## src/rtl/dsp_mem_arbiter.sv

```systemverilog
// dsp_mem_arbiter: shares one single-port RAM between the SPI host path and the DSP read sweep.
// DSP has priority, a starvation guard forces host slots, and a tag pipe steers read returns.
module dsp_mem_arbiter #(
    parameter int WORD_WIDTH   = 36,
    parameter int ADDR_WIDTH   = 10,
    parameter int RD_LATENCY   = 2,
    parameter int STARVE_LIMIT = 8
) (
    input  logic                  clk,
    input  logic                  reset,
    input  logic                  host_req,
    input  logic                  host_we,
    input  logic [ADDR_WIDTH-1:0] host_addr,
    input  logic [WORD_WIDTH-1:0] host_wdata,
    output logic                  host_gnt,
    output logic                  host_rvalid,
    output logic [WORD_WIDTH-1:0] host_rdata,
    input  logic                  dsp_req,
    input  logic [ADDR_WIDTH-1:0] dsp_addr,
    output logic                  dsp_gnt,
    output logic                  dsp_rvalid,
    output logic [WORD_WIDTH-1:0] dsp_rdata,
    output logic [ADDR_WIDTH-1:0] mem_addr,
    output logic [WORD_WIDTH-1:0] mem_wdata,
    output logic                  mem_wren,
    input  logic [WORD_WIDTH-1:0] mem_q
);
    localparam logic [0:0] NORMAL     = 1'b0;
    localparam logic [0:0] FORCE_HOST = 1'b1;
    localparam logic [1:0] TAG_NONE   = 2'b00;
    localparam logic [1:0] TAG_HOST   = 2'b01;
    localparam logic [1:0] TAG_DSP    = 2'b10;

    logic [0:0]                 state;
    logic [7:0]                 starve_cnt;
    logic [ADDR_WIDTH-1:0]      addr_hold;
    logic [WORD_WIDTH-1:0]      wdata_hold;
    logic [RD_LATENCY-1:0][1:0] tag;
    logic [1:0]                 tag_in;

    // Grants are gated by reset so every output reads 0 while reset is held.
    always_comb begin
        host_gnt  = !reset && host_req && (state == FORCE_HOST || !dsp_req);
        dsp_gnt   = !reset && dsp_req && !host_gnt;
        mem_wren  = host_gnt && host_we;
        mem_addr  = host_gnt ? host_addr : dsp_gnt ? dsp_addr : addr_hold;
        mem_wdata = host_gnt ? host_wdata : wdata_hold;
        tag_in    = (host_gnt && !host_we) ? TAG_HOST : dsp_gnt ? TAG_DSP : TAG_NONE;
    end

    always_ff @(posedge clk or posedge reset) begin
        if (reset) begin
            state       <= NORMAL;
            starve_cnt  <= '0;
            addr_hold   <= '0;
            wdata_hold  <= '0;
            tag         <= '0;
            host_rvalid <= 1'b0;
            dsp_rvalid  <= 1'b0;
            host_rdata  <= '0;
            dsp_rdata   <= '0;
        end else begin
            addr_hold   <= mem_addr;
            wdata_hold  <= mem_wdata;
            starve_cnt  <= (host_req && !host_gnt) ? starve_cnt + {7'd0, starve_cnt != 8'hFF} : 8'd0;
            state       <= (state == NORMAL)
                         ? ((host_req && !host_gnt && starve_cnt >= 8'(STARVE_LIMIT)) ? FORCE_HOST : NORMAL)
                         : ((host_gnt || !host_req) ? NORMAL : FORCE_HOST);
            tag[0]      <= tag_in;
            for (int i = 1; i < RD_LATENCY; i++) tag[i] <= tag[i-1];
            host_rvalid <= tag[RD_LATENCY-1] == TAG_HOST;
            dsp_rvalid  <= tag[RD_LATENCY-1] == TAG_DSP;
            if (tag[RD_LATENCY-1] == TAG_HOST) host_rdata <= mem_q;
            if (tag[RD_LATENCY-1] == TAG_DSP) dsp_rdata <= mem_q;
        end
    end
endmodule

```

## config.mk

```make
export PLATFORM = ihp-sg13g2
export DESIGN_NAME = dsp_mem_arbiter
export DESIGN_NICKNAME = d
export VERILOG_FILES = /design/src/rtl/dsp_mem_arbiter.sv
export SDC_FILE = /design/constraint.sdc
export NUM_CORES = 1
export LEC_CHECK = 0
export ABC_AREA = 1
export BUFFER_PORTS_ARGS = -buffer_cell sg13g2_buf_4
export CORE_ASPECT_RATIO = 0.6
export CORE_MARGIN = 25
export CORE_UTILIZATION = 45
export DETAILED_ROUTE_END_ITERATION = 12
export PLACE_DENSITY = 0.78
export REMOVE_ABC_BUFFERS = 1
export SYNTH_ARGS = -nofsm -noshare
export SYNTH_HDL_FRONTEND = slang
export SYNTH_SLANG_ARGS = --single-unit
```

## constraint.sdc

```tcl
create_clock -name clk -period 2.6 [get_ports clk]
set_input_delay 0.13 -clock clk [delete_from_list [all_inputs] [get_ports clk]]
set_output_delay 0.13 -clock clk [all_outputs]
set_load 0.02 [all_outputs]
```

==> results of run 1 <==
==> through the flow <==
stage	hold WS (ns)	TNS [ns]	cells
after floorplan	0.184	-24.46	436
after global placement	0.184	0	707
after detailed placement	0.186	0	707
after CTS	0.00358	0	844
after global routing	0.00163	0	845
final	0.0190	0	845
==> what timing repair did <==
action                    CTS  global route
hold endpoints to repair  115             1
hold buffers               83             1
resized for setup           0             0
==> cells in the final DEF, fill, tap and decap left out <==
master / synthesis / final
buf_4: 2 / 219
dfrbpq_1: 133 / 133
dlygate4sd3_1: 0 / 84
nand2_1: 56 / 56
inv_1: 50 / 55
buf_1: 15 / 52
nor2_1: 45 / 45
a21oi_1: 39 / 39
o21ai_1: 37 / 37
mux2_1: 36 / 36
buf_8: 1 / 33
buf_16: 3 / 16
nand3_1: 14 / 14
a22oi_1: 10 / 10
nor2b_1: 4 / 4
nor3_1: 3 / 3
inv_2: 2 / 2
nor2_2: 2 / 2
nand4_1: 2 / 2
nand2b_1: 1 / 1
and2_1: 1 / 1
nor4_1: 1 / 1
==> cell families after synthesis <==
| kind of cell | share of synthesized area (%) |
|---|---|
| multiplexers | 6.82 |
| buffers and inverters | 6.39 |
| flip-flops | 68.1 |
| AO/OA/AOI/OAI | 8.33 |
| AND/OR/NAND/NOR | 10.4 |
==> critical path: cells and delay by family, from the launching register on <==
| family | cells | cell delay [ns] |
|---|---|---|
| flops | 1 | 0.18 |
| buf+inv | 4 | 0.88 |
| compound gates | 2 | 0.24 |
| simple gates | 2 | 0.22 |
==> layer usage <==
metal	wire, microns	vias up	track usage, %
Metal1	-	2385	-
Metal2	15400	2251	23.9
Metal3	11000	34	13.4
Metal4	174	0	0.0681
Metal5	0	-	0
==> worst paths after layout <==
| kind | from | to | slack [ns] | cells after the start |
|---|---|---|---|---|
| min | dsp_addr[0] | addr_hold[0] | 0.02 | 3 |
| max reg2reg | state | addr_hold[7] | 1.06 | 7 |
| max | state | mem_addr[7] | 0.58 | 8 |
| min reg2reg | tag[0] | tag[2] | 0.19 | 0 |
| max in group asynchronous | reset | wdata_hold[33] | 1.55 | 6 |
| min in group asynchronous | reset | wdata_hold[10] | 0.03 | 2 |
==> power groups by stage <==
| stage | clock network, mW | registers, mW | logic (mW) |
|---|---|---|---|
| global route | 2.70 | 3.32 | 1.22 |
| global placement | 0 | 3.30 | 1.03 |
| finish | 2.57 | 3.30 | 1.14 |
| detailed placement | 0 | 3.31 | 1.06 |
| floorplan | 0 | 3.41 | 0.316 |
| CTS | 2.58 | 3.30 | 1.14 |
==> flip-flops by register name, indices dropped and copies added, names as in the netlist <==
name,flops
dsp_rdata,36
host_rdata,36
wdata_hold,36
addr_hold,10
starve_cnt,8
tag,4
dsp_rvalid,1
host_rvalid,1
state,1
==> area by class of cell <==
class | instances | area (sq um) | area share [%]
sequential | 133 | 6520 | 41.5
timing repair buffer | 355 | 4930 | 31.4
multi-input combinational | 251 | 2450 | 15.6
clock buffer | 49 | 1500 | 9.57
inverter | 52 | 287 | 1.82
clock inverter | 5 | 27.2 | 0.173
==> flow_summary.json, run 1 <==
{
  "synth_cell_types": 22,
  "first_pass_iters": 4,
  "taps": 0,
  "netlist_area_sq_mm": 0.00957,
  "p_leak_nw": 488,
  "worstPathMaxFanout": 8,
  "synth.top_cells.by_area": "dfrbpq_1 (68%), mux2_1 (6.8%), nand2_1 (4.2%)",
  "ys.flop_type": "dfrbpq_1",
  "via_per_inst": 5.53,
  "ios": 220,
  "vdd.ir_drop.worst_mv": 5.65,
  "hold_viol": 0,
  "violations": "fanout limit",
  "postCtsSetupRepairBufs": 0,
  "postLayoutCoreUtil_pct": 76.4,
  "synthToLayoutAreaGrowth_pct": 64.1,
  "fmax_ghz": 0.495,
  "fin_skew_ns": 0.00580,
  "path_clk_slew_ns": 0.02,
  "power_mw": 7.01,
  "portBuffers": 219,
  "clockRootBuffer": "buf_8",
  "rows": 29,
  "relSlewSlack_pct": 85.0,
  "dr.first_iter.drc_count": 303,
  "core_area_sq_mm": 0.0206,
  "fin_nets": 939,
  "crit_slowest_cell": "dlygate4sd3_1",
  "p_sw_mw": 1.42,
  "netlist_instances": 460,
  "avgRoutedWirePerCell_microns": 31.4,
  "critical_path.max_stage_delay_ns": 0.41,
  "worst-setup-path-type": "register to primary output",
  "grt_usage_pct": 9.03,
  "ys_warn_count": 1,
  "drv_slew": 0,
  "required_ns": 2.47,
  "num_antenna_cells": 0,
  "die_h_microns": 163,
  "max_cap_viol_count": 0,
  "tightest_slew_ns": 0.376,
  "die-area_sq_mm": 0.0388,
  "critical_path.cell_chain": "o21ai_1, nand3_1, inv_1, buf_1, a22oi_1, dlygate4sd3_1, nand2_1, buf_4",
  "internal-power_mw": 5.59,
  "clockBufferDepth": 3,
  "power_density_mw_per_mm2": 446,
  "cp-start-kind": "register",
  "arrival_ns": 1.89,
  "start_util_pct": 46.5,
  "drt_drc_violations_left": 0,
  "yosysTopAreaCellShare_pct": 68.1,
  "clock-sinks": 133,
  "min_path_type": "input port to register",
  "drv_fanout": 1,
  "synth_seq_cells": 133,
  "synth_top_area_cell": "dfrbpq_1",
  "h-tree-depth": 5,
  "p_seq_share_pct": 47.0,
  "vias": 4670,
  "syn_avg_cell_area_sq_um": 20.8,
  "period_share_pct": 77.7,
  "yosysMostFrequentCell": "dfrbpq_1",
  "wirelength_microns": 26500,
  "fin_area_sq_mm": 0.0157,
  "ant_nets": 0,
  "antenna_found_initial": 0,
  "grt_pass1_vias": 5042,
  "grt_max_degree": 17,
  "hpwl_microns": 19900,
  "setup_viol": 0,
  "cts_tree": "built",
  "rsz0062_at_grt": "no",
  "switching_share_pct": 20.3,
  "fp.dieW_microns": 238,
  "yosysSeqAreaShare_pct": 68.1,
  "synth_common_cells": "dfrbpq_1 (133), nand2_1 (56), inv_1 (50), nor2_1 (45), a21oi_1 (39)",
  "status": "finished, violations left",
  "dp_slack_ns": 1.16,
  "grt_pass1_wl_microns": 39500,
  "globalplace.congestion": 0.586,
  "gr-total-overflow": 0,
  "drive_gt1_share_pct": 32.2,
  "dpl_cell_area_sq_mm": 0.0128,
  "pwr-share-comb_pct": 16.3,
  "fill_cells": 757,
  "setup_ws_ns": 0.579,
  "numCtsBuffers": 49,
  "clk_latency_ns": 0.36,
  "end_kind": "primary output",
  "power_frac_clock_pct": 36.7,
  "period_needed_ns": 2.02
}
(Power assumes the default switching activity.)
==> run 2: changes to the inputs <==
--- a/config.mk
+++ b/config.mk
@@ -9,9 +9,9 @@
 export BUFFER_PORTS_ARGS = -buffer_cell sg13g2_buf_4
 export CORE_ASPECT_RATIO = 0.6
 export CORE_MARGIN = 25
-export CORE_UTILIZATION = 45
+export CORE_UTILIZATION = 49
 export DETAILED_ROUTE_END_ITERATION = 12
-export PLACE_DENSITY = 0.78
+export PLACE_DENSITY = 0.81
 export REMOVE_ABC_BUFFERS = 1
 export SYNTH_ARGS = -nofsm -noshare
 export SYNTH_HDL_FRONTEND = slang
==> constraint.sdc (replaced) <==
create_clock -name clk -period 1.99 [get_ports clk]
set_input_delay 0.0995 -clock clk [delete_from_list [all_inputs] [get_ports clk]]
set_output_delay 0.0995 -clock clk [all_outputs]
set_load 0.02 [all_outputs]
==> flow_summary.json, run 2 (same netlist as run 1, synthesis figures left out) <==
{
  "status": "finished, violations left",
  "violations": "fanout limit",
  "die-area_sq_mm": 0.0365,
  "clk_latency_ns": 0.36,
  "clock-sinks": 133,
  "period_needed_ns": 1.88,
  "drv_fanout": 1,
  "crit_slowest_cell": "dlygate4sd3_1",
  "grt_max_degree": 17,
  "drive_gt1_share_pct": 32.4,
  "grt_pass1_wl_microns": 44000,
  "timing.setup.tns_ns": 0,
  "critical-path-top-delay-family": "buffers and inverters",
  "drv_slew": 0,
  "num_antenna_cells": 0,
  "worstPathMaxFanout": 6,
  "layout_common_cells": "buf_4 (220), dfrbpq_1 (133), dlygate4sd3_1 (94)",
  "fin_hold_ws_ns": 0.0879,
  "via_per_inst": 5.75,
  "cp-start-kind": "register",
  "path_common_cell": "buf_4",
  "path_clk_slew_ns": 0.02,
  "clockBufferDepth": 3,
  "reg_top3": "dsp_rdata (36), host_rdata (36), wdata_hold (36)",
  "vdd.ir_drop.worst_mv": 9.16,
  "power_mw": 9.27,
  "taps": 0,
  "vias": 4947,
  "final_common_cell": "buf_4",
  "ios": 220,
  "dr.first_iter.drc_count": 257,
  "pwr-share-comb_pct": 16.7,
  "cts_resized": 0,
  "tightest_slew_ns": 0.284,
  "dpl_cell_area_sq_mm": 0.0128,
  "end_kind": "primary output",
  "cp_num_buf_inv": 4,
  "setup_viol": 0,
  "numCtsBuffers": 49,
  "p_leak_nw": 391,
  "switching_share_pct": 20.9,
  "critical_path.cell_chain": "o21ai_1, nand3_1, buf_4, inv_1, a22oi_1, dlygate4sd3_1, nand2_1, buf_4",
  "core_area_sq_mm": 0.0191,
  "worst-setup-path-type": "register to primary output",
  "p_sw_mw": 1.94,
  "h-tree-depth": 5,
  "rows": 28,
  "globalplace.congestion": 0.589,
  "fin_area_sq_mm": 0.0159,
  "fin_nets": 955,
  "cts_tree": "built",
  "power_frac_clock_pct": 36.7,
  "fmax_ghz": 0.533,
  "arrival_ns": 1.78,
  "fp.dieW_microns": 230,
  "p_seq_share_pct": 46.6,
  "hpwl_microns": 19700,
  "drt_drc_violations_left": 0,
  "relSlewSlack_pct": 88.7,
  "first_pass_iters": 4,
  "antenna_found_initial": 0,
  "clockRootBuffer": "buf_8",
  "grt_usage_pct": 10.8,
  "period_share_pct": 94.3,
  "start_util_pct": 50.3,
  "fin_skew_ns": 0.00714,
  "internal-power_mw": 7.33,
  "grt_pass1_vias": 5281,
  "power_density_mw_per_mm2": 582,
  "fin_cells": 861,
  "avgRoutedWirePerCell_microns": 34.4,
  "critical_path.max_stage_delay_ns": 0.40,
  "min_path_type": "input port to register",
  "ant_nets": 0,
  "required_ns": 1.89,
  "portBuffers": 219,
  "die_h_microns": 158,
  "hold_viol": 0,
  "dp.cells": 711,
  "max_cap_viol_count": 0,
  "synthToLayoutAreaGrowth_pct": 66.4,
  "wirelength_microns": 29600,
  "gr-total-overflow": 0
}
## run 2: repair_timing
item / 4_1_cts / 5_1_grt
endpoints found under the setup margin: 0 / 5
hold buffers: 94 / 0
endpoints found under the hold margin: 120 / 0
setup buffers: 0 / 2
## run 2: area by class of cell
cell class | count | area, sq um
Clock buffer | 49 | 1500
Inverter | 52 | 287
Multi-Input combinational cell | 251 | 2450
Timing Repair Buffer | 371 | 5150
Fill cell | 586 | 3120
Clock inverter | 5 | 27.2
Sequential cell | 133 | 6520
## run 2: through the flow
step | worst slack, ns | utilization (%)
2_1_floorplan | -1.60 | -
3_3_place_gp | 0.713 | 67.4
3_5_place_dp | 0.641 | 67.4
4_1_cts | 0.0759 | 83.5
5_1_grt | -0.0159 | 83.6
6_report | 0.113 | 83.6
## run 2: tightest hold or removal path, cell delays in order
cell	delay (ns)
buf_4	0.07
nand3_1	0.06
nand3_1	0.08
nand2_1	0.07
## run 2: power groups by stage
stage               clock network (mW)  logic [mW]  registers (mW)
floorplan                            0       0.413            4.46
detailed placement                   0        1.38            4.32
global route                      3.56        1.65            4.35
finish                            3.40        1.55            4.32
global placement                     0        1.35            4.31
CTS                               3.38        1.52            4.30
## run 2: path summary, 6_finish.rpt
kind / cells after the start / end / slack, ns / startpoint
hold / removal: 4 / addr_hold[8] / 0.09 / dsp_req
min in group asynchronous: 3 / dsp_rdata[18] / 0.27 / reset
setup reg to reg: 7 / addr_hold[1] / 0.34 / state
max in group asynchronous: 5 / dsp_rdata[15] / 1.09 / reset
setup / recovery: 8 / mem_addr[0] / 0.11 / state
hold reg to reg: 0 / tag[2] / 0.20 / tag[0]
## run 2: layer usage
metal   up-vias  GRT usage (%)  wire (microns)
Metal4        0          0.373             779
Metal2     2429           29.1           16800
Metal5        -              0               0
Metal1     2407              -               -
Metal3      111           15.7           12000
==> run 3: changes to the inputs <==
==> constraint.sdc (replaced) <==
create_clock -name clk -period 1.99 [get_ports clk]
set_input_delay 0.4975 -clock clk [delete_from_list [all_inputs] [get_ports clk]]
set_output_delay 0.4975 -clock clk [all_outputs]
set_load 0.02 [all_outputs]
==> flow_summary.json, run 3 (same netlist as run 1, synthesis figures left out) <==
{
  "clockRootBuffer": "buf_8",
  "num_antenna_cells": 0,
  "end_kind": "primary output",
  "fp.dieW_microns": 230,
  "h-tree-depth": 5,
  "path_clk_slew_ns": 0.02,
  "clk_latency_ns": 0.37,
  "final_common_cell": "buf_4",
  "r2r_end": "host_rdata[14]",
  "period_needed_ns": 1.90,
  "cts_tree": "built",
  "ios": 220,
  "numCtsBuffers": 49,
  "relSlewSlack_pct": 86.6,
  "taps": 0,
  "timing.setup.tns_ns": 0,
  "drive_gt1_share_pct": 36.5,
  "via_per_inst": 5.71,
  "fin_nets": 866,
  "required_ns": 1.49,
  "critical-path-top-delay-family": "buffers and inverters",
  "min_path_type": "register to register",
  "start_util_pct": 50.3,
  "wirelength_microns": 24700,
  "period_share_pct": 95.3,
  "die-area_sq_mm": 0.0365,
  "ff2ff_path_depth": 7,
  "globalplace.congestion": 0.592,
  "drv_fanout": 1,
  "max_cap_viol_count": 0,
  "drt_drc_violations_left": 0,
  "grt_pass1_vias": 4772,
  "grt_pass1_wl_microns": 37300,
  "crit_start": "state",
  "cp_num_buf_inv": 3,
  "critical_path.max_stage_delay_ns": 0.22,
  "dp.cells": 716,
  "rows": 28,
  "dp_slack_ns": 0.0332,
  "reg2reg_slack_ns": 0.67,
  "hpwl_microns": 19900,
  "setup_viol": 0,
  "worstPathMaxFanout": 8,
  "setup_ws_ns": 0.0935,
  "postLayoutCoreUtil_pct": 76.0,
  "fmax_ghz": 0.527,
  "status": "finished, violations left",
  "reg_top3": "dsp_rdata (36), host_rdata (36), wdata_hold (36)",
  "clockBufferDepth": 3,
  "worst-path-stages": 6,
  "rsz0062_at_grt": "yes",
  "crit_slowest_cell": "dfrbpq_1",
  "path_common_cell": "buf_4",
  "fin_hold_ws_ns": 0.197,
  "endpoint": "mem_wdata[1]",
  "avgRoutedWirePerCell_microns": 32.0,
  "synthToLayoutAreaGrowth_pct": 51.1,
  "dpl_cell_area_sq_mm": 0.0129,
  "arrival_ns": 1.40,
  "dr.first_iter.drc_count": 243,
  "critical_path.cell_chain": "o21ai_1, nor2_2, buf_4, buf_4, mux2_1, buf_4",
  "fin_skew_ns": 0.00969,
  "core_area_sq_mm": 0.0191,
  "cp-start-kind": "register",
  "fin_cells": 772,
  "fin_area_sq_mm": 0.0145,
  "antenna_found_initial": 0,
  "hold_viol": 0,
  "ant_nets": 0,
  "p_leak_nw": 444,
  "vias": 4410,
  "worstReg2RegStart": "tag[2]",
  "vdd.ir_drop.worst_mv": 10.1,
  "portBuffers": 219,
  "grt_usage_pct": 9.16,
  "tightest_slew_ns": 0.335,
  "worst-setup-path-type": "register to primary output",
  "grt_max_degree": 17,
  "die_h_microns": 158,
  "violations": "fanout limit",
  "layout_common_cells": "buf_4 (223), dfrbpq_1 (133), nand2_1 (56)",
  "power_density_mw_per_mm2": 624,
  "first_pass_iters": 4,
  "power_mw": 9.03,
  "clock-sinks": 133,
  "drv_slew": 0,
  "gr-total-overflow": 0
}
==> run 3: changes by cell type in the layout (fill, tap and decap cells not counted), sizes merged <==
cell,before,now
dlygate4sd3,94,0
buf,326,331
==> run 3: worst reg2reg max path: cells and delay by family, from the launching register on <==
kind / cells / stage delay, ns
buffers and inverters: 4 / 0.61
flip-flops: 1 / 0.17
AND/OR/NAND/NOR: 2 / 0.34
AO/OA/AOI/OAI: 1 / 0.08
==> run 3: cell type report <==
cell class              instances  area, sq um
repair buffers                282         3690
clock inverters                 5         27.2
clock buffers                  49         1500
fillers                       719         4580
flip-flops and latches        133         6520
inverters                      52          288
multi-input cells             251         2450
==> run 3: metal layers <==
layer	wire length [microns]	part of all wire (%)	global-route usage, %	vias to the layer above
Metal1	-	-	-	2238
Metal2	13400	54	23.0	2119
Metal3	11200	45	14.8	53
Metal4	154	0.62	0	0
Metal5	0	0	0	-
==> run 3: timing repair <==
item | in CTS | in global routing
hold buffers | 0 | 0
pin swaps | 1 | 1
setup buffers | 2 | 0
setup endpoints to repair | 9 | 21
resized for setup | 1 | 6
==> run 3: worst min-delay path by stage <==
stage,startpoint,to,slack [ns],cells past startpoint
after global routing,tag[0],tag[2],0.21,0
after detailed placement,tag[0],tag[2],0.19,0
after floorplan,tag[0],tag[2],0.18,0
after CTS,tag[0],tag[2],0.20,0
final,tag[0],tag[2],0.20,0
after global placement,tag[1],tag[3],0.18,0
==> run 3: power by group <==
part / switching [mW] / internal [mW]
Clock: 0.969 / 2.39
Sequential: 0.143 / 4.15
Combinational: 0.691 / 0.688
